[config.mk]
export PLATFORM = asap7
export DESIGN_NAME = vga_capture
export DESIGN_NICKNAME = d
export VERILOG_FILES = /design/src/rtl/vga_capture.sv
export SDC_FILE = /design/constraint.sdc
export NUM_CORES = 1
export LEC_CHECK = 0
export ABC_AREA = 1
export BUFFER_PORTS_ARGS = -buffer_cell BUFx2_ASAP7_75t_R
export CORE_UTILIZATION = 37
export CORNER = TC
export CTS_BUF_LIST = BUFx16f_ASAP7_75t_R
export DETAILED_ROUTE_END_ITERATION = 6
export PLACE_DENSITY = 0.58
export SKIP_LAST_GASP = 1
export SYNTH_ARGS = -nofsm -noshare
export SYNTH_HDL_FRONTEND = slang
export SYNTH_SLANG_ARGS = --single-unit
[constraint.sdc]
# times in ps, capacitances in fF
create_clock -name clk -period 480 [get_ports clk]
set_clock_uncertainty 20 [all_clocks]
set_input_delay 48 -clock clk [delete_from_list [all_inputs] [get_ports clk]]
set_output_delay 48 -clock clk [all_outputs]
set_load 1 [all_outputs]
[src/rtl/vga_capture.sv]
// vga_capture: locks onto an incoming hs/vs pixel stream, locates the active window, decimates it
// by SCALE in both axes and writes the surviving RGB332 pixels into the frame RAM write port.
// Optional build macro VGA_CAPTURE_CHECK_EN enables line/frame length checking, the err pulse and
// the one-frame ARMED qualification before lock.
module vga_capture #(
  parameter int unsigned HV_ALL    = 1648,
  parameter int unsigned HV_A      = 176,
  parameter int unsigned HV_B      = 176,
  parameter int unsigned HV_C      = 1280,
  parameter int unsigned VV_ALL    = 800,
  parameter int unsigned VV_A      = 3,
  parameter int unsigned VV_B      = 28,
  parameter int unsigned VV_C      = 768,
  parameter int unsigned SCALE     = 8,
  parameter int unsigned BASE_ADDR = 25500
) (
  input  logic        clk,
  input  logic        rst_n,
  input  logic        hs,
  input  logic        vs,
  input  logic [7:0]  rgb,
  input  logic        cap_en,
  output logic        wr_en,
  output logic [15:0] wr_addr,
  output logic [7:0]  wr_data,
  output logic        frame_done,
  output logic        locked,
  output logic        err
);

  localparam int unsigned Cols = HV_C / SCALE;
  localparam int unsigned Rows = VV_C / SCALE;

  localparam logic [10:0] XStart  = 11'(HV_A + HV_B);
  localparam logic [10:0] XEnd    = 11'(HV_A + HV_B + HV_C);
  localparam logic [10:0] YStart  = 11'(VV_A + VV_B);
  localparam logic [10:0] YEnd    = 11'(VV_A + VV_B + VV_C);
  localparam logic [10:0] XLast   = 11'(HV_A + HV_B + (Cols - 1) * SCALE);
  localparam logic [10:0] YLast   = 11'(VV_A + VV_B + (Rows - 1) * SCALE);
  localparam logic [10:0] PhMask  = 11'(SCALE - 1);
  localparam logic [10:0] CntSat  = 11'h7ff;
  localparam logic [15:0] Base    = 16'(BASE_ADDR);
  localparam logic [15:0] RowStep = 16'(Cols);
  // A geometry whose active window does not fit inside the line/frame never produces writes.
  localparam bit CfgOk = (HV_A + HV_B + HV_C <= HV_ALL) && (VV_A + VV_B + VV_C <= VV_ALL);
`ifdef VGA_CAPTURE_CHECK_EN
  localparam logic [10:0] XMax = 11'(HV_ALL - 1);
  localparam logic [10:0] YMax = 11'(VV_ALL - 1);
`endif

  typedef enum logic [1:0] {StSeek, StArmed, StLocked, StCapture} state_e;

  logic        hs_q, hs_qq, vs_q, vs_qq, cap_q;
  logic [7:0]  rgb_q;
  logic [10:0] x_q, x_d, y_q, y_d;
  logic [15:0] col_q, col_d, row_base_q, row_base_d;
  logic        rowhit_q, rowhit_d;
  logic        line_start, frame_start, hit, last_hit, viol;

  state_e      state_q;
  logic        wr_en_q, done_pend_q, frame_done_q, locked_q, err_q;
  logic [15:0] wr_addr_q;
  logic [7:0]  wr_data_q;

  // Input stage: one register on every input, plus a second copy of the syncs for edge detection.
  always_ff @(posedge clk or negedge rst_n) begin
    if (!rst_n) begin
      hs_q  <= 1'b1;
      hs_qq <= 1'b1;
      vs_q  <= 1'b1;
      vs_qq <= 1'b1;
      cap_q <= 1'b0;
      rgb_q <= '0;
    end else begin
      hs_q  <= hs;
      hs_qq <= hs_q;
      vs_q  <= vs;
      vs_qq <= vs_q;
      cap_q <= cap_en;
      rgb_q <= rgb;
    end
  end

  // Position tracking and decimation decision for the pixel currently held in rgb_q.
  always_comb begin
    line_start  = hs_qq & ~hs_q;
    frame_start = vs_qq & ~vs_q;

    x_d = line_start ? '0 : ((x_q == CntSat) ? CntSat : 11'(x_q + 11'd1));
    y_d = y_q;
    if (frame_start) begin
      y_d = '0;
    end else if (line_start) begin
      y_d = (y_q == CntSat) ? CntSat : 11'(y_q + 11'd1);
    end

    hit = CfgOk && (x_d >= XStart) && (x_d < XEnd) && (y_d >= YStart) && (y_d < YEnd) &&
          (((x_d - XStart) & PhMask) == '0) && (((y_d - YStart) & PhMask) == '0);
    last_hit = hit && (x_d == XLast) && (y_d == YLast);

    col_d = line_start ? '0 : (hit ? 16'(col_q + 16'd1) : col_q);

    // The row base advances at the start of the line following a sampled row.
    row_base_d = row_base_q;
    if (frame_start) begin
      row_base_d = Base;
    end else if (line_start && rowhit_q) begin
      row_base_d = 16'(row_base_q + RowStep);
    end
    rowhit_d = (frame_start || line_start) ? 1'b0 : (rowhit_q | hit);

    viol = 1'b0;
`ifdef VGA_CAPTURE_CHECK_EN
    // Too short: a line/frame start arrives early. Too long: the last position passes without one.
    if (line_start ? (x_q != XMax) : (x_q == XMax)) begin
      viol = 1'b1;
    end
    if (frame_start ? (y_q != YMax) : (line_start && (y_q == YMax))) begin
      viol = 1'b1;
    end
`endif
  end

  // Position and address counters.
  always_ff @(posedge clk or negedge rst_n) begin
    if (!rst_n) begin
      x_q        <= '0;
      y_q        <= '0;
      col_q      <= '0;
      row_base_q <= Base;
      rowhit_q   <= 1'b0;
    end else begin
      x_q        <= x_d;
      y_q        <= y_d;
      col_q      <= col_d;
      row_base_q <= row_base_d;
      rowhit_q   <= rowhit_d;
    end
  end

  // Lock/capture FSM with registered write port and status outputs.
  always_ff @(posedge clk or negedge rst_n) begin
    if (!rst_n) begin
      state_q      <= StSeek;
      wr_en_q      <= 1'b0;
      wr_addr_q    <= Base;
      wr_data_q    <= '0;
      done_pend_q  <= 1'b0;
      frame_done_q <= 1'b0;
      locked_q     <= 1'b0;
      err_q        <= 1'b0;
    end else begin
      wr_en_q      <= 1'b0;
      err_q        <= 1'b0;
      done_pend_q  <= 1'b0;
      frame_done_q <= done_pend_q;
      if (viol && (state_q != StSeek)) begin
        state_q      <= StSeek;
        locked_q     <= 1'b0;
        err_q        <= 1'b1;
        frame_done_q <= 1'b0;
      end else begin
        case (state_q)
          StSeek: begin
            if (frame_start) begin
`ifdef VGA_CAPTURE_CHECK_EN
              state_q  <= StArmed;
`else
              state_q  <= StLocked;
              locked_q <= 1'b1;
`endif
            end
          end
          StArmed: begin
            // Reaching a frame start here means the whole observed frame was clean.
            if (frame_start) begin
              state_q  <= StLocked;
              locked_q <= 1'b1;
            end
          end
          StLocked: begin
            if (frame_start && cap_q) begin
              state_q <= StCapture;
            end
          end
          StCapture: begin
            if (frame_start) begin
              state_q <= StLocked;
            end else if (hit) begin
              wr_en_q   <= 1'b1;
              wr_addr_q <= 16'(row_base_q + col_q);
              wr_data_q <= rgb_q;
              if (last_hit) begin
                state_q     <= StLocked;
                done_pend_q <= 1'b1;
              end
            end
          end
          default: begin
            state_q  <= StSeek;
            locked_q <= 1'b0;
          end
        endcase
      end
    end
  end

  assign wr_en      = wr_en_q;
  assign wr_addr    = wr_addr_q;
  assign wr_data    = wr_data_q;
  assign frame_done = frame_done_q;
  assign locked     = locked_q;
  assign err        = err_q;

endmodule

==> results of run 1 <==
## final timing paths
check | startpoint | to | slack (ps)
hold reg to reg | done_pend_q | frame_done | 27
setup reg to reg | y_q[3] | wr_addr[9] | 21
hold / removal | rst_n | x_q[4] | -0.1
min in group clk | rgb[0] | rgb_q[0] | 14
max in group asynchronous | rst_n | col_q[9] | 333
setup / recovery | y_q[3] | wr_addr[9] | 21
## synth_stat cells (2+ instances only)
cell type,count,area share [%]
INVx1,120,5.7
DFFASRHQNx1,94,39
NAND2x1,89,8.4
OAI21x1,70,8.8
NOR2x1,56,5.3
AOI21x1,38,4.8
XOR2x2,34,5.9
NAND3x1,29,5.0
AND2x2,22,2.1
AO21x1,18,1.7
NOR2x2,16,2.5
AND3x1,14,1.3
BUFx2,9,0.71
NAND2x2,7,1.1
NOR3x1,6,1.0
XNOR2x2,6,1.0
INVx2,5,0.32
AND4x1,4,0.44
BUFx3,4,0.38
OR3x1,4,0.38
AOI211x1,3,0.57
BUFx4f,3,0.38
BUFx6f,3,0.47
OA21x2,3,0.33
OR2x2,3,0.28
BUFx12f,2,0.57
NAND3x2,2,0.63
OA211x2,2,0.25
## layout make-up
class,instances,area [sq um],area share [%]
timing repair buffer,78,6.18,5.77
tap,116,3.38,3.16
inverter,126,5.63,5.25
clock inverter,7,0.510,0.476
multi-input combinational,430,48.7,45.5
tie,95,4.16,3.88
sequential,94,35.6,33.3
clock buffer,9,2.89,2.70
## worst max-delay path, cell delays in order (launching register included)
cell,delay (ps)
DFFASRHQNx1,74
NOR2x1,27
NAND2x2,23
NOR2x2,24
NAND2x2,33
NOR2x2,23
OAI21x1,27
NOR2x2,23
NAND2x1,19
INVx1,12
OAI21x1,14
NAND2x1,16
NOR2x2,25
BUFx6f,34
NAND3x1,16
NAND2x1,15
## metal layers
layer	up-vias	global-route usage, %	wire [um]
M6	0	0	0
M4	24	1.37	89
M2	3212	16.0	709
M3	168	11.6	723
M5	0	1.54	23
M1	2307	-	-
M7	-	0	0
## metrics by stage
step                cell area [sq um]  setup WS [ps]  utilization (%)
floorplan                        96.4           45.1                -
global placement                  102           20.2             41.3
detailed placement                102           17.1             41.3
CTS                               107           18.7             43.3
global route                      107          0.388             43.4
finish                            107           20.6             43.4
## cells by family (layout without fill, tap and decap cells)
family                    Yosys count  in the layout  share of synthesized area (%)
DFF                                94             94                           38.6
other                               2             95                         0.0947
xor gates and xnor gates           40             40                           6.94
AOI/OAI and AO/OA                 136            136                           16.8
buffers and inverters             147            220                           8.59
and+or+nand+nor                   254            254                           29.0
## repair_timing
action / in CTS / in global routing
endpoints found under the setup margin: 0 / 2
setup buffers: 0 / 1
hold buffers: 22 / 0
resized for setup: 0 / 1
endpoints found under the hold margin: 11 / 0
## flip-flops by register name (all words and copies together), names as in the netlist
register     flops
vs_qq            1
state_q          2
rowhit_q         1
done_pend_q      1
vs_q             1
wr_data          8
col_q           16
cap_q            1
hs_q             1
hs_qq            1
y_q             11
frame_done       1
wr_en            1
locked           1
x_q             11
wr_addr         16
rgb_q            8
row_base_q      12
## power by group
group          switching, uW  internal, uW  leakage [uW]
clock                   97.2           134       0.00514
combinational           71.0          30.8        0.0641
sequential              8.45           158        0.0144
total                    177           322        0.0836
==> results_dict.tcl, run 1 <==
set metrics [dict create \
    outcome "finished with violations" \
    violations "negative hold slack" \
    num_vias 5711 \
    grt_pass1_vias 5247 \
    holdWs_ps -0.121 \
    fin_crit_sh_pct 95.7 \
    ys_async_sr_fraction_pct 100 \
    grt_pass1_wl_um 2590 \
    synth_area_sq_um 92.4 \
    crit_type "flop to flop" \
    rsz0062_at_grt "false" \
    hold_path_class "primary input to asynchronous set/reset pin" \
    synthFlopType "DFFASRHQNx1" \
    report.final.slew_viol_count 0 \
    dieArea_sq_um 317 \
    synth_seq_cells 94 \
    overflow 0 \
    insertion_delay_ps 49 \
    yosysWarnings 1 \
    ys_seq_area_share_pct 38.6 \
    port_buffers 39 \
    crit_fanout 16 \
    power_density_nw_per_um2 4660 \
    globalplace.congestion 0.552 \
    avgSynthCellArea_sq_um 0.137 \
    hold_violations 1 \
    core-area_sq_um 247 \
    drive_gt1_share_pct 23.2 \
    path_clk_slew_ps 12 \
    fillCellCount 1281 \
    yosysUniqueCellTypes 35 \
    drtAntennaViolNets 0 \
    drc 0 \
    drt_iter0_markers 110 \
    root_buffer "BUFx16f" \
    cts_tree "built" \
    min_period_ps 459 \
    required_ps 488 \
    antenna_cells 0 \
    setup_viol_count_final 0 \
    start_util_pct 37.4 \
    die_h_um 17.8 \
    crit_arrival_ps 468 \
    dr.pass1.iters 2 \
    end_kind "flop" \
    worst_pin_slew_ps 186 \
    wirelength_um 1550 \
    layout_common_cells "121 x INVx1, 94 x DFFASRHQNx1, 94 x TIEHIx1" \
    final_cells 955 \
    track_usage_pct 6.20 \
    numCtsBuffers 9 \
    grt_start_max_net_pins 47 \
    clk_path_buf_depth 2 \
    die_w_um 17.8 \
    slew_headroom_pct 41.8 \
    clkSinkCount 94 \
    max_cap_viol_count 0 \
    detail_route.wl_per_cell_um 1.62 \
    syn2layout_area_growth_pct 15.9 \
    setup_tns_ps 0 \
    peakVddDrop_mv 2.45 \
    hpwl_um 1190 \
    place_inst 916 \
    p_leak_uw 0.0836 \
    pin_count 41 \
    fmax_mhz 2180 \
    start_kind "flop" \
    htree_levels 3 \
    layout_commonest_cell "INVx1" \
    viasPerCell 5.98 \
    total_power_uw 499 \
    num_rows 58 \
    reg2reg_depth 15 \
    fin_nets 847 \
    synth_cells 673 \
]
Note: power is estimated with default switching activity, not from simulation.
==> run 2: changes to the inputs <==
Settings changed: ABC_AREA 1 to not set, CORE_UTILIZATION 37 to 60, PLACE_DENSITY 0.58 to 0.84.
==> run 2 against run 1 <==
Against the previous run: the flow now finishes without violations; highest routed layer unchanged; power decreased by 9.8%; die area decreased by 41%; cell count decreased by 20%; utilization increased by 28 points; critical path type unchanged; synthesized cell count decreased by 21%; sequential power decreased by 4%; hold slack improved by 6.4 ps; first-iteration DRC count decreased by 24%; critical path depth decreased by 6; combinational power decreased by 55%; wire length decreased by 4.4%.
==> results_dict.tcl, run 2 <==
set metrics [dict create \
    outcome "finished clean" \
    min_period_ps 466 \
    num_rows 42 \
    p_sw_uw 138 \
    drtAntennaViolNets 0 \
    core-area_sq_um 132 \
    crit_fanout 24 \
    globalplace.congestion 0.556 \
    fin_nets 688 \
    grt_pass1_vias 5024 \
    intPower_uw 313 \
    synth_most_common_cell "DFFASRHQNx1" \
    fin_crit_sh_pct 97.1 \
    start_kind "flop" \
    switching_share_pct 30.6 \
    start_util_pct 61.9 \
    dr.pass1.iters 3 \
    clkSinkCount 94 \
    yosysWarnings 1 \
    viasPerCell 7.06 \
    htree_levels 3 \
    final_cells 764 \
    die_w_um 13.7 \
    drive_gt1_share_pct 37.5 \
    p_clk_share_pct 54.4 \
    max_cap_viol_count 0 \
    crit_arrival_ps 476 \
    numCtsBuffers 9 \
    dieArea_sq_um 186 \
    power_density_nw_per_um2 4770 \
    wirelength_um 1480 \
    synth_cells 530 \
    path_cells "NOR3x1, AND5x1, AND2x4, AO21x1, AOI211x1, AO21x2, OR3x2, INVx5, OA21x2" \
    setup_viol_count_final 0 \
    place_inst 726 \
    cpMaxStageDelayCell "DFFASRHQNx1" \
    p_comb_share_pct 10.3 \
    peakVddDrop_mv 2.46 \
    r2r_start "y_q[2]" \
    required_ps 490 \
    hold_path_class "primary input to asynchronous set/reset pin" \
    port_buffers 39 \
    avgSynthCellArea_sq_um 0.154 \
    end_kind "flop" \
    p_leak_uw 0.0774 \
    yosys.area.top_type "DFFASRHQNx1" \
    insertion_delay_ps 50 \
    die_h_um 13.7 \
    synthFlopType "DFFASRHQNx1" \
    grt_pass1_wl_um 2410 \
    antenna_cells 0 \
    overflow 0 \
    root_buffer "BUFx16f" \
    worst_pin_slew_ps 173 \
    yosysTopAreaCellShare_pct 43.7 \
    drt_iter0_markers 84 \
    synth_common_cells "94 x DFFASRHQNx1, 68 x INVx1, 40 x OA21x2" \
    detail_route.wl_per_cell_um 1.93 \
    seq_power_share_pct 35.4 \
    synth_area_leaders "DFFASRHQNx1 44%, OA21x2 5.0%, XNOR2x2 4.7%" \
    clk_path_buf_depth 2 \
    hpwl_um 1060 \
    pin_count 41 \
    hold_violations 0 \
    ys_async_sr_fraction_pct 100 \
    rsz0062_at_grt "false" \
    cts_tree "built" \
    startpoint "y_q[2]" \
    drc 0 \
    cpPeakStageDelay_ps 80 \
    grt_start_max_net_pins 53 \
    layout_common_cells "94 x DFFASRHQNx1, 94 x TIEHIx1, 68 x INVx1" \
    num_vias 5391 \
    crit_type "flop to flop" \
    report.final.slew_viol_count 0 \
    path_clk_slew_ps 14 \
    track_usage_pct 10.2 \
    setup_tns_ps 0 \
    syn2layout_area_growth_pct 15.9 \
    synth_seq_cells 94 \
    synth_area_sq_um 81.5 \
    fmax_mhz 2150 \
    ys_seq_area_share_pct 43.7 \
    slew_headroom_pct 45.9 \
    yosysUniqueCellTypes 46 \
]
==> run 2: changes by cell type after synthesis, moves of 27 or more <==
cell	previous run	this run
OA21x2	3	40
INVx1	120	68
OAI21x1	70	9
NAND2x1	89	18
NOR2x1	56	14
NAND3x1	29	2
==> run 2: cell families (layout without fill, tap and decap cells) <==
group | count (synthesis) | in the layout | synth area share (%)
compound gates | 141 | 141 | 23.1
xor+xnor | 36 | 36 | 7.09
fa+ha+maj | 7 | 7 | 1.13
buf+inv | 104 | 161 | 7.55
flops | 94 | 94 | 43.7
other cells | 2 | 95 | 0.107
simple gates | 146 | 146 | 17.3
==> run 2: timing repair <==
item                      4_1_cts  5_1_grt
hold endpoints to repair       11        0
setup buffers                   0        0
hold buffers                   22        0
resized for setup               0        0
==> run 2: path summary, 6_finish.rpt <==
| check | endpoint | slack (ps) | cells past startpoint |
|---|---|---|---|
| max in group asynchronous | hs_qq | 294 | 2 |
| worst min register to register | frame_done | 28 | 1 |
| worst max register to register | wr_addr[8] | 14 | 9 |
| worst min-delay path | wr_addr[0] | 6 | 1 |
| worst max-delay path | wr_addr[8] | 14 | 9 |
| min in group clk | rgb_q[1] | 12 | 3 |
==> run 2: power by group through the flow <==
stage / registers (uW) / logic [uW] / clock network, uW
CTS: 159 / 45.3 / 247
global placement: 162 / 41.6 / 0
global route: 160 / 48.6 / 255
floorplan: 164 / 26.8 / 0
finish: 159 / 46.2 / 245
detailed placement: 162 / 42.2 / 0
==> run 2: critical path: cells and delay by family (launching register included) <==
kind	cells	cell delay (ps)
AND/OR/NAND/NOR	4	181
AO/OA/AOI/OAI	4	127
buffers and inverters	1	26
flip-flops	1	80
==> run 2: layer usage <==
| layer | global-route usage, % | wire length (um) |
|---|---|---|
| M2 | 21.8 | 474 |
| M6 | 0 | 0 |
| M4 | 3.17 | 146 |
| M5 | 2.67 | 39 |
| M7 | 0 | 0 |
| M3 | 22.0 | 817 |
==> run 2: stage by stage <==
step / instance area, sq um / util, % / total power, uW / hold slack, ps / setup WS (ps)
CTS: 94.5 / 71.7 / 452 / 8.91 / 20.8
global route: 94.5 / 71.7 / 463 / 9.66 / 6.04
detailed placement: 89.2 / 67.7 / 205 / 28.3 / 25.5
floorplan: 85.5 / - / 191 / 1.33 / 38.4
finish: 94.5 / 71.7 / 450 / 6.31 / 13.8
global placement: 89.2 / 67.7 / 204 / 27.7 / 36.0
==> run 2: area by class of cell <==
cell class,instances,area [sq um]
Tap cell,84,2.45
Tie cell,95,4.16
Clock buffer,9,2.89
Fill cell,588,37.2
Multi-Input combinational cell,330,39.6
Sequential cell,94,35.6
Timing Repair Buffer,75,5.80
Inverter,70,3.13
Clock inverter,7,0.802
==> run 3: changes to the inputs <==
Settings changed: SETUP_SLACK_MARGIN set to 15.0.
==> run 3 against run 2 <==
Against the previous run: die area unchanged; sequential power is essentially flat; critical path depth decreased by 1; critical endpoint is now col_q[7]; largest power group unchanged.
==> results_dict.tcl, run 3 (synthesis results as in run 2) <==
set metrics [dict create \
    max_cap_viol_count 0 \
    drive_gt1_share_pct 37.9 \
    globalplace.congestion 0.556 \
    detail_route.wl_per_cell_um 1.95 \
    grt_start_max_net_pins 53 \
    hold_path_class "primary input to asynchronous set/reset pin" \
    crit_arrival_ps 467 \
    slew_headroom_pct 45.1 \
    pin_count 41 \
    root_buffer "BUFx16f" \
    fin_crit_sh_pct 95.2 \
    htree_levels 3 \
    drt_iter0_markers 95 \
    peakVddDrop_mv 2.48 \
    track_usage_pct 10.2 \
    fin_nets 689 \
    crit_fanout 12 \
    report.final.slew_viol_count 0 \
    dieArea_sq_um 186 \
    num_vias 5461 \
    multi_input_area_sq_um 39.8 \
    fmax_mhz 2190 \
    die_w_um 13.7 \
    power_density_nw_per_um2 4760 \
    core-area_sq_um 132 \
    drc 0 \
    rsz0062_at_grt "false" \
    port_buffers 39 \
    antenna_cells 0 \
    register_area_sq_um 35.6 \
    insertion_delay_ps 50 \
    post-place-ws_ps 25.5 \
    start_kind "flop" \
    dr.pass1.iters 3 \
    syn2layout_area_growth_pct 16.3 \
    num_rows 42 \
    grt_pass1_vias 5024 \
    setup_viol_count_final 0 \
    min_period_ps 457 \
    outcome "finished clean" \
    hold_violations 0 \
    viasPerCell 7.14 \
    setup_ws_ps 22.9 \
    numCtsBuffers 9 \
    setup_tns_ps 0 \
    cts_tree "built" \
    fillCellCount 583 \
    post-route-util_pct 72.0 \
    worst_pin_slew_ps 176 \
    die_h_um 13.7 \
    clkSinkCount 94 \
    crit_type "flop to flop" \
    hpwl_um 1060 \
    drtAntennaViolNets 0 \
    path_clk_slew_ps 13 \
    overflow 0 \
    end_kind "flop" \
    clk_path_buf_depth 2 \
    p_leak_uw 0.0777 \
    grt_pass1_wl_um 2410 \
    wirelength_um 1490 \
    layout_common_cells "94 x DFFASRHQNx1, 94 x TIEHIx1, 68 x INVx1" \
    required_ps 490 \
    start_util_pct 61.9 \
]
run 3: cell types whose count changed in the layout (fill, tap and decap cells not counted):
cell and change:
OR5x1 -1, OR5x2 +1, AND5x1 -1, BUFx3 +1
AND5x2 +1
run 3: power breakdown:
group | internal, uW | switching (uW) | total, uW | leakage [uW]
Sequential | 153 | 5.76 | 159 | 0.0144
Combinational | 20.0 | 26.1 | 46.2 | 0.0577
Clock | 139 | 106 | 245 | 0.00565
Total | 313 | 138 | 451 | 0.0777
run 3: routing by layer:
metal | wire length (um) | track usage [%] | up-vias
M1 | - | - | 2010
M2 | 476 | 21.8 | 3042
M5 | 40 | 2.67 | 0
M3 | 820 | 22.0 | 364
M7 | 0 | 0 | -
M6 | 0 | 0 | 0
M4 | 152 | 3.17 | 45
run 3: layout make-up:
type / count / share of cell area, %
multi-input cells: 330 / 42.0
inverters: 70 / 3.31
clock buffers: 9 / 3.05
tie cells: 95 / 4.39
clock inverters: 7 / 0.846
flip-flops and latches: 94 / 37.6
repair buffers: 76 / 6.22
well taps: 84 / 2.59
run 3: worst paths after layout:
kind,start,end,slack (ps),cells after the start
setup / recovery,y_q[2],col_q[7],23,8
hold / removal,rst_n,wr_addr[0],7,1
setup reg to reg,y_q[2],col_q[7],23,8
hold reg to reg,done_pend_q,frame_done,28,1
max in group asynchronous,rst_n,hs_qq,293,2
min in group clk,rgb[1],rgb_q[1],12,3
run 3: critical path: stages (launching register included):
cell	delay (ps)
DFFASRHQNx1	80
OR3x1	42
OR5x1	62
OR5x1	60
AND3x1	25
NAND3x1	20
AO21x2	31
OA21x2	49
OA31x2	41
run 3: timing repair:
action                     4_1_cts  5_1_grt
setup buffers                    0        1
gates resized for setup          0        2
hold endpoints to repair        11        0
hold buffers                    22        0
setup endpoints to repair        0        9
run 3: through the flow:
stage / power [uW] / hold slack, ps / instance area [sq um] / instances
2_1_floorplan: 191 / 1.33 / 85.5 / 623
3_3_place_gp: 204 / 27.7 / 89.2 / 726
3_5_place_dp: 205 / 28.3 / 89.2 / 726
4_1_cts: 452 / 8.91 / 94.5 / 764
5_1_grt: 463 / 9.66 / 94.7 / 765
6_report: 451 / 6.61 / 94.7 / 765
